File: config.mk
export PLATFORM = asap7
export DESIGN_NAME = seven_seg_capture
export DESIGN_NICKNAME = d
export VERILOG_FILES = /design/src/rtl/seven_seg_capture.sv
export SDC_FILE = /design/constraint.sdc
export NUM_CORES = 1
export LEC_CHECK = 0
export BUFFER_PORTS_ARGS = -buffer_cell BUFx4_ASAP7_75t_R
export CELL_PAD_IN_SITES_DETAIL_PLACEMENT = 1
export CELL_PAD_IN_SITES_GLOBAL_PLACEMENT = 2
export CORE_UTILIZATION = 40
export CORNER = TC
export DETAILED_ROUTE_END_ITERATION = 12
export GPL_TIMING_DRIVEN = 0
export PLACE_DENSITY = 0.93
export SLEW_MARGIN = 30
export SYNTH_ARGS = -nofsm -noshare
export SYNTH_HDL_FRONTEND = slang
export SYNTH_SLANG_ARGS = --single-unit
File: constraint.sdc
# times in ps, capacitances in fF
create_clock -name clk -period 540 [get_ports clk]
set_input_delay 81 -clock clk [delete_from_list [all_inputs] [get_ports clk]]
set_output_delay 81 -clock clk [all_outputs]
set_load 1 [all_outputs]
File: src/rtl/seven_seg_capture.sv
// Receive side of a multiplexed active-low seven-segment bus: decodes each scanned digit
// back to a hex nibble and assembles complete display frames, flagging bad patterns and stalls.
module seven_seg_capture #(
    parameter int unsigned NUM_DIGITS     = 4,
    parameter int unsigned STABLE_CYCLES  = 4,
    parameter int unsigned TIMEOUT_CYCLES = 1000000
) (
    input  logic                    clk,
    input  logic                    rst_n,
    input  logic [6:0]              seg_in,
    input  logic [NUM_DIGITS-1:0]   dig_en_n,
    output logic [4*NUM_DIGITS-1:0] value,
    output logic                    value_valid,
    output logic                    digit_err,
    output logic [NUM_DIGITS-1:0]   blank_mask,
    output logic                    timeout
);

    localparam int unsigned SW = (STABLE_CYCLES > 2) ? $clog2(STABLE_CYCLES) : 1;
    localparam int unsigned TW = $clog2(TIMEOUT_CYCLES + 1);
    localparam int unsigned IW = (NUM_DIGITS > 1) ? $clog2(NUM_DIGITS) : 1;

    localparam logic [SW-1:0] StableLast = SW'(STABLE_CYCLES - 1);
    localparam logic [TW-1:0] TimeoutLim = TW'(TIMEOUT_CYCLES);

    logic [6:0]              seg_s1_q, seg_s2_q, seg_prev_q;
    logic [NUM_DIGITS-1:0]   en_s1_q, en_s2_q, en_prev_q;
    logic [SW-1:0]           stab_q, stab_d;
    logic                    latched_q, latched_d;
    logic [NUM_DIGITS-1:0]   mask_q, mask_d;
    logic [4*NUM_DIGITS-1:0] nib_q, nib_d;
    logic [NUM_DIGITS-1:0]   blank_q, blank_d;
    logic [NUM_DIGITS-1:0]   err_q, err_d;
    logic [TW-1:0]           tcnt_q, tcnt_d;
    logic                    timeout_q, timeout_d;
    logic [4*NUM_DIGITS-1:0] value_q, value_d;
    logic                    valid_q, valid_d;
    logic                    derr_q, derr_d;
    logic [NUM_DIGITS-1:0]   bmask_q, bmask_d;

    logic [NUM_DIGITS-1:0] en_low;
    logic                  one_low, same, stable, capture, frame_done, tmo_fire;
    logic [IW-1:0]         dig_idx;
    logic [3:0]            dec_nib;
    logic                  dec_blank, dec_err;

    assign en_low     = ~en_s2_q;
    assign one_low    = (en_low != '0) && ((en_low & (en_low - NUM_DIGITS'(1))) == '0);
    assign same       = (seg_s2_q == seg_prev_q) && (en_s2_q == en_prev_q);
    assign stable     = same && one_low;
    // The latch keeps a digit that stays on the bus from being captured again.
    assign capture    = stable && (stab_q == StableLast) && !latched_q;
    assign frame_done = &mask_q;

    always_comb begin
        dig_idx = '0;
        for (int i = 0; i < NUM_DIGITS; i++) begin
            if (en_low[i]) begin
                dig_idx = IW'(i);
            end
        end
    end

    always_comb begin
        dec_nib   = 4'h0;
        dec_blank = 1'b0;
        dec_err   = 1'b0;
        case (seg_s2_q)
            7'b1000000: dec_nib = 4'h0;
            7'b1111001: dec_nib = 4'h1;
            7'b0100100: dec_nib = 4'h2;
            7'b0110000: dec_nib = 4'h3;
            7'b0011001: dec_nib = 4'h4;
            7'b0010010: dec_nib = 4'h5;
            7'b0000010: dec_nib = 4'h6;
            7'b1111000: dec_nib = 4'h7;
            7'b0000000: dec_nib = 4'h8;
            7'b0010000: dec_nib = 4'h9;
            7'b0001000: dec_nib = 4'hA;
            7'b0000011: dec_nib = 4'hB;
            7'b1000110: dec_nib = 4'hC;
            7'b0100001: dec_nib = 4'hD;
            7'b0000110: dec_nib = 4'hE;
            7'b0001110: dec_nib = 4'hF;
            7'b1111111: dec_blank = 1'b1;
            default:    dec_err = 1'b1;
        endcase
    end

    always_comb begin
        stab_d    = stab_q;
        latched_d = latched_q;
        if (!stable) begin
            stab_d    = '0;
            latched_d = 1'b0;
        end else begin
            if (stab_q != StableLast) begin
                stab_d = stab_q + SW'(1);
            end
            if (capture) begin
                latched_d = 1'b1;
            end
        end

        tcnt_d    = capture ? '0 : ((tcnt_q == TimeoutLim) ? TimeoutLim : tcnt_q + TW'(1));
        tmo_fire  = !capture && (tcnt_d == TimeoutLim);
        timeout_d = capture ? 1'b0 : (tmo_fire ? 1'b1 : timeout_q);

        mask_d  = mask_q;
        nib_d   = nib_q;
        blank_d = blank_q;
        err_d   = err_q;
        if (frame_done || tmo_fire) begin
            mask_d = '0;
        end
        // Capture is applied last so it survives a same-cycle clear.
        if (capture) begin
            mask_d[dig_idx]           = 1'b1;
            nib_d[4*dig_idx +: 4]     = dec_nib;
            blank_d[dig_idx]          = dec_blank;
            err_d[dig_idx]            = dec_err;
        end

        valid_d = frame_done;
        value_d = frame_done ? nib_q : value_q;
        bmask_d = frame_done ? blank_q : bmask_q;
        derr_d  = frame_done ? |err_q : derr_q;
    end

    always_ff @(posedge clk) begin
        if (!rst_n) begin
            seg_s1_q   <= 7'h7F;
            seg_s2_q   <= 7'h7F;
            seg_prev_q <= 7'h7F;
            en_s1_q    <= '1;
            en_s2_q    <= '1;
            en_prev_q  <= '1;
            stab_q     <= '0;
            latched_q  <= 1'b0;
            mask_q     <= '0;
            nib_q      <= '0;
            blank_q    <= '0;
            err_q      <= '0;
            tcnt_q     <= '0;
            timeout_q  <= 1'b0;
            value_q    <= '0;
            valid_q    <= 1'b0;
            derr_q     <= 1'b0;
            bmask_q    <= '0;
        end else begin
            seg_s1_q   <= seg_in;
            seg_s2_q   <= seg_s1_q;
            seg_prev_q <= seg_s2_q;
            en_s1_q    <= dig_en_n;
            en_s2_q    <= en_s1_q;
            en_prev_q  <= en_s2_q;
            stab_q     <= stab_d;
            latched_q  <= latched_d;
            mask_q     <= mask_d;
            nib_q      <= nib_d;
            blank_q    <= blank_d;
            err_q      <= err_d;
            tcnt_q     <= tcnt_d;
            timeout_q  <= timeout_d;
            value_q    <= value_d;
            valid_q    <= valid_d;
            derr_q     <= derr_d;
            bmask_q    <= bmask_d;
        end
    end

    assign value       = value_q;
    assign value_valid = valid_q;
    assign digit_err   = derr_q;
    assign blank_mask  = bmask_q;
    assign timeout     = timeout_q;

endmodule
# == Word level (Yosys, flattened, before mapping) ==
# Cells that the tools add are included.
# totals
romBits,0
mem_bits_rw,0
in_bits,13
elab_cells,85
n_memories,0
latch_bits,0
register_bits,107
# classes
shifts,2
n_lt_le_gt_ge,2
mux,15
div,0
eq_ne,22
add_sub_neg,4
reduce_logical,18
n_mul,0
bitwise,4
# op_table
operator,n
$pmux 4 s15,1
$eq 20x20->1 const B,2
$mux 20,2
$eq 7x7->1 const B,5
$neg 4->34,1
$shift 4x34->16 const A,1
$shiftx 4x34->16,1
$eq 7x5->1 const B,3
$eq 7x6->1 const B,3
$add 20x1->20 const B,1
$reduce_or 17->1,1
$bwmux 16,1
$eq 7x2->1 const B,2
$eq 7x4->1 const B,2
$bwmux 4,2
$mux 4,2
$eq 7x3->1 const B,1
$eq 7x7->1,1
$logic_and 1x1->1,7
$logic_not 7->1,1
$and 4x4->4,1
$eq 4x4->1,1
$logic_not 4->1,1
$mux 1,4
other kinds (18),20

# == Depth between registers and ports, before layout ==
# Gate-level depths: netlist of run 1.
# depth
word_depth,15
depth_mapped,9
ltp_nobuf,7

# == Worst setup path after synthesis of run 1 ==
# OpenSTA, ideal clock, no wires.
# synth_path
kind,register to register
from,register tcnt_q[1]
to,"register timeout_q, in the netlist timeout"
setup_ps,21.5
t_arrival_ps,383.2
stages_incl_launch_ff,9
n_path_buf,1
path_slack_ps,135.4
path_cell_list,DFFHQNx1 -> OR5x1 -> BUFx6f -> OR4x2 -> OR5x2 -> AND2x4 -> OR4x1 -> OR3x1 -> OAI21x1
# synth_between
elab_chain_cells,5
# synth_lines
item,line_no,rtl
"start, declared",34,"logic [TW-1:0] tcnt_q, tcnt_d;"
"start signal, assigned",163,tcnt_q <= tcnt_d;
$add 20x1->20 / $eq 20x20->1 (equally long branches),105,tcnt_d = capture ? '0 : ((tcnt_q == TimeoutLim) ? TimeoutLim : tcnt_q + TW'(1));
$mux 20 * (2 in series),105,
$eq 20x20->1 *,106,tmo_fire = !capture && (tcnt_d == TimeoutLim);
$logic_and 1x1->1 *,106,
"end signal, assigned",164,timeout_q <= timeout_d;
"end, declared",35,"logic timeout_q, timeout_d;"
# Mark *: on every way between the ends. The rest lies on a longest branch, timed or not.
# A chain may end at the register's enable or synchronous reset.

# == Worst setup path in the final report of run 1 ==
# layout_path
from,register tcnt_q[1]
to,register mask_q[2]
# layout_between
elab_chain_cells,9
# layout_lines
item,line_no,rtl
$add 20x1->20 / $eq 20x20->1 (equally long branches),105,
$mux 20 * (2 in series),105,
$eq 20x20->1 *,106,
$logic_and 1x1->1 *,106,
$logic_or 1x1->1 *,113,if (frame_done || tmo_fire) begin
$mux 4 *,113,
$or 4x4->4 (no line),n/a,
$mux 4 *,117,if (capture) begin
"end signal, assigned",159,mask_q <= mask_d;
"end, declared",30,"logic [NUM_DIGITS-1:0] mask_q, mask_d;"
# Marked as above.

==> metrics.txt, run 1 <==
vertical die dimension=15.1 µm; Leak Pwr=0.0741 µW; CTS H-tree depth=3; crit path DAT=499 ps; required time of the worst setup path=604 ps; cells after synthesis=521; Endpoint, Worst Hold=seg_s1_q[5]$_SDFF_PN1_; Routed Antenna Nets=0; Final Slew Violations=0; WL final=1220 µm; period utilisation layout=80.5%; core area=169 µm²; Most used DFF post-synth=DFFHQNx1; # hold bufs at CTS=0; DR iter-0 viols=113; worst reg2reg startpoint=tcnt_q[1]$_SDFF_PN0_; Post-synth top cells=DFFHQNx1 (107), INVx1 (79), NAND2x1 (76), OA211x2 (46), BUFx2 (28); r2r endpoint=mask_q[2]$_SDFF_PN0_; Yosys top cell area share=45.5%; post-synth top area cell=DFFHQNx1; HPWL after DPL=931 µm; total gr overflow=0; syn_nets=534; warnings from Yosys=1; DRC viols=0; #FFs+latches synth=107; RSZ-0062 raised after global routing=false; TritonCTS clock tree=done; via count=4,404; chip width=15.1 µm; I/O pin cnt=36; Worst-path clk slew=31 ps; RD Place Congestion=0.522; CP Capture Type=register; largest net degree at the start of global routing=17; Root Driver=BUFx4; final-report hold violation count=0; Initial Util=40.6%; DR WL/cell=1.83 µm; final setup skew=5.00 ps; Fmax=2.30 GHz; hold_ws=39.7 ps; setup_tns=0 ps; Rel. slew slack=72.6%; worst hold path depth=2; reg2reg setup slack=105 ps; Port-buffer cells=35; most common cell in the netlist=DFFHQNx1; fin crit period=435 ps; Detailed Routing Iterations Pass 1=4; clk buf depth=2; number of diodes=0; Core Rows=48; CP Class=reg -> reg; Post-synth ARST share=0%; Synth cell types=31; hold crit path type=in -> reg; R2R depth=8; global-route wire length before repair=2040 µm; Post-Syn Area=68.5 µm²; die area=228 µm²; worst vdd ir=1.24 mV; post-synthesis sequential area ratio=45.5%; syn_area_per_cell=0.131 µm²; GRT Util Overall=6.89%; main area contributors after synthesis=DFFHQNx1 (46%), NAND2x1 (9.7%), OA211x2 (7.8%); status=complete, no violations; area delta synth->final=11.7%; # resized after CTS=0; number of global-route vias before repair=4,430; Via-to-Cell Ratio=6.59; Worst-Margin Slew=87.8 ps; CP max FO=9; postcts setup bufs=0; type of origin of the critical path=register; CTS Buf Count=9; Max-Cap Viols=0; pwr dens=5070 nW/µm²; Final setup viols=0; layout cell share with drive strength beyond 1=33.9%; Worst-Skew Late Latency=68 ps; clk sinks=107; nets=580; hold path start=seg_in[5]
-- flip-flops by register name, indices dropped and copies added, names as in the netlist, 7 cells and up --
name        count
tcnt_q         20
nib_q          16
value          16
seg_prev_q      7
seg_s1_q        7
seg_s2_q        7
-- cell families (layout without fill, tap and decap cells) --
family                 Yosys count  in the layout  synth area share (%)
AND/OR/NAND/NOR                200            200                  27.1
AO/OA/AOI/OAI                   84             84                  14.0
XOR/XNOR                        21             21                  4.92
buffers and inverters          109            160                  8.45
flip-flops                     107            107                  45.5
-- metrics by stage --
step | total power, µW | std cells | utilization (%) | area (µm²) | worst slack (ps)
after floorplan | 269 | 521 | - | 68.5 | 135
after global placement | 274 | 652 | 44.4 | 74.9 | 118
after detailed placement | 275 | 652 | 44.4 | 74.9 | 113
after CTS | 391 | 668 | 45.4 | 76.5 | 107
after global routing | 399 | 668 | 45.4 | 76.5 | 97.6
final | 388 | 668 | 45.4 | 76.5 | 105
-- worst max-delay path: stages (launching register included) --
cell and delay, ps:
DFFHQNx1 77, OR5x1 55, BUFx6f 24, OR4x2 56, OR5x2 73, AND2x4 28, OR4x1 51, OA21x2 32
AO221x1 31
-- worst max path at each step --
stage	start	to	slack, ps	cells past startpoint
2_1_floorplan	tcnt_q[1]$_SDFF_PN0_	timeout$_SDFFE_PP0P_	135	8
3_3_place_gp	tcnt_q[1]$_SDFF_PN0_	timeout$_SDFFE_PP0P_	118	8
3_5_place_dp	tcnt_q[1]$_SDFF_PN0_	timeout$_SDFFE_PP0P_	113	8
4_1_cts	tcnt_q[1]$_SDFF_PN0_	mask_q[1]$_SDFF_PN0_	107	8
5_1_grt	tcnt_q[1]$_SDFF_PN0_	mask_q[2]$_SDFF_PN0_	98	8
6_report	tcnt_q[1]$_SDFF_PN0_	mask_q[2]$_SDFF_PN0_	105	8
-- cell usage in the layout, fill, tap and decap left out, types with 11 or more instances in the layout --
| cell type | netlist | routed |
|---|---|---|
| AND3x1 | 24 | 24 |
| BUFx2 | 28 | 30 |
| BUFx4 | 0 | 44 |
| DFFHQNx1 | 107 | 107 |
| INVx1 | 79 | 79 |
| NAND2x1 | 76 | 76 |
| OA211x2 | 46 | 46 |
| OA21x2 | 12 | 12 |
| OR2x2 | 22 | 22 |
| OR3x1 | 18 | 18 |
| OR4x1 | 17 | 17 |
| XNOR2x2 | 11 | 11 |
-- cell type report --
class,instances,area [µm²]
clock buffers,13,1.39
multi-input cells,305,31.5
well taps,96,2.80
fillers,1083,92.1
inverters,79,3.46
repair buffers,35,3.57
plain buffers,30,2.33
clock inverters,3,0.248
flip-flops and latches,107,31.2
-- power by group --
part	total [µW]	switching, µW	internal [µW]
logic	26.5	13.9	12.6
registers	238	2.43	236
clock network	123	75.5	47.6
total	388	91.8	296
-- routing by layer --
layer  track usage [%]  routed length, µm  vias to the layer above
M4                2.33                 83                       31
M1                   -                  -                     1824
M6                   0                  0                        0
M2                15.0                501                     2378
M3                13.9                604                      171
M5                2.21                 31                        0
M7                   0                  0                        -
Note: power is estimated with default switching activity, not from simulation.
==> run 2, diff against run 1 <==
- ABC_AREA: unset -> 1
- CORE_UTILIZATION: 40 -> 41
- PLACE_DENSITY: 0.93 -> 0.94
- clock period: 540 -> 420 ps (I/O delays scaled with it)
==> metrics.txt, run 2 <==
routed wl M3=607 µm; I/O pin cnt=36; Final setup viols=0; Yosys top cell area share=43.3%; period utilisation layout=90.9%; Comb power frac=8.3%; main area contributors after synthesis=DFFHQNx1 (43%), NAND2x1 (10%), AOI21x1 (6.3%); number of global-route vias before repair=4,464; slowest library cell on the worst path=DFFHQNx1; clk buf depth=2; switching part of the total=24.5%; cells after synthesis=545; Worst-path clk slew=30 ps; Worst-Skew Late Latency=67 ps; Fmax=2.62 GHz; Rel. slew slack=77.5%; DR iter-0 viols=95; commonest non-fill, non-tap cell in the layout=DFFHQNx1; # hold bufs at CTS=0; syn_nets=558; nets=604; number of diodes=0; CP peak stage delay=76 ps; #FFs+latches synth=107; Initial Util=42.1%; largest net degree at the start of global routing=18; GRT Util Overall=6.77%; postcts setup bufs=0; CP Capture Type=register; via count=4,412; Detailed Routing Iterations Pass 1=3; clock power share=33.9%; vertical die dimension=15.3 µm; Most Frequent Cell on Critical Path=NAND2x1; layout cell share with drive strength beyond 1=25.2%; post-synthesis sequential area ratio=43.3%; global-route wire length before repair=2050 µm; final setup skew=4.37 ps; type of origin of the critical path=register; Root Driver=BUFx4; post-synth top area cell=DFFHQNx1; setup_tns=0 ps; TritonCTS clock tree=done; Synth cell types=34; Post-synth top cells=DFFHQNx1 (107), NAND2x1 (85), INVx1 (72), AOI21x1 (39), NOR2x1 (35); Core Rows=48; Post-synth ARST share=0%; wl on M2=497 µm; Leak Pwr=0.0742 µW; Post-Syn Area=72.1 µm²; CTS Buf Count=9; # resized after CTS=0; clk sinks=107; Via-to-Cell Ratio=6.38; Core Util, Final=47.0%; Max-Cap Viols=0; core area=171 µm²; RD Place Congestion=0.556; required time of the worst setup path=473 ps; area delta synth->final=11.8%; CP Class=reg -> reg; CTS H-tree depth=3; critical path, cell by cell=INVx1, NAND2x1, NAND2x1, NOR2x1, NAND3x1, NOR2x1, AOI21x1, BUFx6f, OAI21x1, NAND2x1, NOR3x1, AOI21x1, NAND2x1, AOI21x1; hold crit path type=in -> reg; syn_area_per_cell=0.132 µm²; DRC viols=0; final-report hold violation count=0; die area=233 µm²; total gr overflow=0; pwr dens=6590 nW/µm²; Int Power=401 µW; CP max FO=10; Port-buffer cells=35; DR WL/cell=1.74 µm; number of flip-flops in the largest register=20; Seq pwr share=57.8%; worst vdd ir=1.87 mV; status=complete, no violations; WL final=1200 µm; HPWL after DPL=954 µm; fin crit period=382 ps; Routed Antenna Nets=0; largest reg by FF count=tcnt_q; M4 routed wirelength=77 µm; NetSw=130 µW; crit path DAT=435 ps; Final Slew Violations=0; warnings from Yosys=1; RSZ-0062 raised after global routing=false; chip width=15.3 µm; total power=531 µW; most frequent cells in the layout=DFFHQNx1 (107), NAND2x1 (85), INVx1 (72); Worst-Margin Slew=71.9 ps; most common cell in the netlist=DFFHQNx1; Most used DFF post-synth=DFFHQNx1
-- run 2: cell count changes in the layout (fill, tap and decap cells not counted), sizes merged, moves of 6 or more --
cell / change
AOI21: +37
NOR2: +28
OA211: -25
AO21: +15
OR4: -14
OR3: -12
NAND2: +11
OAI21: +9
OA21: -8
OR2: -8
BUF: -6
INV: -6
-- run 2: area by class of cell --
cell class | instances | area (µm²)
repair buffers | 35 | 3.57
flip-flops and latches | 107 | 31.2
fillers | 1100 | 90.8
clock buffers | 13 | 1.66
plain buffers | 24 | 2.19
inverters | 74 | 3.27
multi-input cells | 340 | 35.5
clock inverters | 3 | 0.510
well taps | 96 | 2.80
-- run 2: power groups by stage --
| stage | Combinational [µW] | Clock [µW] | Sequential (µW) |
|---|---|---|---|
| floorplan | 37.1 | 0 | 320 |
| global placement | 43.9 | 0 | 320 |
| detailed placement | 44.3 | 0 | 320 |
| CTS | 44.4 | 183 | 307 |
| global route | 46.4 | 192 | 307 |
| finish | 44.1 | 180 | 307 |
-- run 2: stage by stage --
stage	area, µm²	hold slack (ps)	instances	worst slack [ps]
after CTS	80.7	18.8	692	36.4
final	80.7	22.4	692	38.1
after floorplan	72.1	43.7	545	75.4
after global placement	78.5	45.7	676	42.9
after detailed placement	78.5	46.4	676	40.2
after global routing	80.7	15.6	692	20.0
-- run 2: routing by layer --
layer | vias to the layer above | part of all wire [%] | track usage [%]
M6 | 0 | 0 | 0
M4 | 28 | 6.4 | 2.35
M5 | 0 | 1.8 | 1.50
M7 | - | 0 | 0
M1 | 1849 | - | -
M2 | 2417 | 41 | 15.1
M3 | 118 | 50 | 13.9
-- run 2: critical path: cells and delay by family (launching register included) --
family                 cells  cell delay [ps]
AND/OR/NAND/NOR            8              147
AO/OA/AOI/OAI              4               84
flip-flops                 1               76
buffers and inverters      2               57
-- run 2: logic make-up after synthesis --
logic type                count (synthesis)  synth area share [%]
AOI/OAI and AO/OA                       107                  16.4
xor gates and xnor gates                 24                  5.40
DFF                                     107                  43.3
buffers and inverters                    98                  7.56
and+or+nand+nor                         209                  27.4
-- run 2: final timing paths --
kind | from | to | slack (ps) | cells past startpoint
max | en_s2_q[3]$_SDFF_PN1_ | mask_q[1]$_SDFF_PN0_ | 38 | 14
min | dig_en_n[2] | en_s1_q[2]$_SDFF_PN1_ | 22 | 2
max reg2reg | en_s2_q[3]$_SDFF_PN1_ | mask_q[1]$_SDFF_PN0_ | 38 | 14
min reg2reg | en_s1_q[2]$_SDFF_PN1_ | en_s2_q[2]$_SDFF_PN1_ | 42 | 1
==> run 3, diff against run 2 <==
- CORE_MARGIN: unset -> 1
- CORE_UTILIZATION: 41 -> 37
- PLACE_DENSITY: 0.94 -> 0.9
- clock period: 420 -> 330 ps (I/O delays scaled with it)
==> metrics.txt, run 3 (synthesized netlist as in run 2, its figures left out) <==
Initial Util=37.6%; GRT Util Overall=6.23%; switching part of the total=26.3%; pwr dens=7820 nW/µm²; # hold bufs at CTS=0; Routed Antenna Nets=0; register area=31.3 µm²; nets=637; Int Power=489 µW; number of global-route vias before repair=4,566; DR iter-0 viols=104; wl on M2=513 µm; type of origin of the critical path=register; worst vdd ir=2.30 mV; area of the multi-input gates=35.8 µm²; Core Util, Final=44.3%; core area=192 µm²; Fmax=2.81 GHz; clk sinks=107; fin crit period=356 ps; largest reg by FF count=tcnt_q; Core Rows=51; clk buf depth=2; Via-to-Cell Ratio=6.18; number of flip-flops in the largest register=20; Rel. slew slack=79.9%; crit path DAT=409 ps; Worst-path clk slew=32 ps; status=finished with violations; die area=255 µm²; CP Capture Type=register; CP max FO=7; hold crit path type=in -> reg; final std cells w/o fill=731; M4 routed wirelength=64 µm; chip width=16.0 µm; via count=4,520; final setup skew=5.40 ps; number of diodes=0; TritonCTS clock tree=done; CTS Buf Count=9; HPWL after DPL=984 µm; layout cell share with drive strength beyond 1=31.3%; largest net degree at the start of global routing=20; Worst-Margin Slew=64.3 ps; final-report hold violation count=0; RD Place Congestion=0.555; most frequent cells in the layout=DFFHQNx1 (103), NAND2x1 (81), INVx1 (67); Final Slew Violations=0; Port-buffer cells=35; commonest non-fill, non-tap cell in the layout=DFFHQNx1; Fill cells=1,193; DRC viols=0; RSZ-0062 raised after global routing=true; global-route wire length before repair=2100 µm; Leak Pwr=0.0837 µW; Root Driver=BUFx4; CTS H-tree depth=3; area delta synth->final=17.8%; total gr overflow=0; CP Class=reg -> reg; NetSw=175 µW; Inst Count DP=682; DR WL/cell=1.73 µm; required time of the worst setup path=383 ps; vertical die dimension=16.0 µm; failing checks=negative setup slack; Seq pwr share=58.7%; Comb power frac=9.3%; Worst-Skew Late Latency=68 ps; I/O pin cnt=36; setup ws final=-26.1 ps; WL final=1260 µm; clock power share=32.1%; Final setup viols=19; Detailed Routing Iterations Pass 1=4; routed wl M3=660 µm; period utilisation layout=108%; Max-Cap Viols=0
[run 3: power groups by stage]
stage | combinational (µW) | clock [µW] | sequential (µW)
after global routing | 64.9 | 229 | 390
after global placement | 55.9 | 0 | 408
after detailed placement | 56.7 | 0 | 408
after floorplan | 47.2 | 0 | 407
final | 61.5 | 213 | 390
after CTS | 61.7 | 218 | 390
[run 3: final timing paths]
check        cells past startpoint                  start                      to  slack, ps
min                              2              seg_in[0]  seg_s1_q[0]$_SDFF_PN1_          8
max                             15   tcnt_q[0]$_SDFF_PN0_    mask_q[0]$_SDFF_PN0_        -26
max reg2reg                     15   tcnt_q[0]$_SDFF_PN0_    mask_q[0]$_SDFF_PN0_        -26
min reg2reg                      1  en_s1_q[1]$_SDFF_PN1_   en_s2_q[1]$_SDFF_PN1_         44
[run 3: per-layer routing]
| metal | share of wire [%] | up-vias | GRT usage [%] |
|---|---|---|---|
| M5 | 2.1 | 0 | 1.73 |
| M3 | 52 | 129 | 13.3 |
| M7 | 0 | - | 0 |
| M4 | 5.1 | 27 | 1.71 |
| M2 | 41 | 2449 | 13.4 |
| M1 | - | 1915 | - |
| M6 | 0 | 0 | 0 |
[run 3: critical path, cell delays in order (launching register included)]
cell and delay (ps):
DFFHQNx1 59, BUFx6f 24, NOR2x2 15, NAND2x2 20, NOR2x2 21, NAND2x2 19
NOR2x2 18, NAND2x1 22, INVx1 14, NOR2x1 17, OAI21x1 13, NAND2x1 15
NOR3x1 19, AOI21x1 31, NAND2x1 16, AOI21x1 14
[run 3: through the flow]
| step | TNS [ps] | total power, µW | hold slack (ps) | setup WS, ps | area, µm² |
|---|---|---|---|---|---|
| 6_report | -163 | 664 | 7.60 | -26.1 | 84.9 |
| 5_1_grt | -516 | 684 | 1.38 | -43.1 | 84.9 |
| 4_1_cts | -171 | 670 | 4.15 | -26.8 | 83.7 |
| 3_5_place_dp | -709 | 465 | 44.8 | -46.6 | 78.7 |
| 3_3_place_gp | -635 | 464 | 44.5 | -43.6 | 78.7 |
| 2_1_floorplan | -53.6 | 454 | 43.7 | -12.4 | 72.2 |
[run 3: area by class of cell]
class / count / area share, %
Multi-Input combinational cell: 340 / 42.2
Sequential cell: 107 / 36.8
Timing Repair Buffer: 68 / 8.15
Inverter: 74 / 3.93
Tap cell: 102 / 3.50
Buffer: 24 / 2.92
Clock buffer: 10 / 1.32
Clock inverter: 6 / 1.22
[run 3: timing repair]
action	CTS	global route
resized for setup	19	11
pin swaps	11	15
endpoints found under the hold margin	0	0
setup buffers	23	8
cloned	1	2
endpoints found under the setup margin	29	31
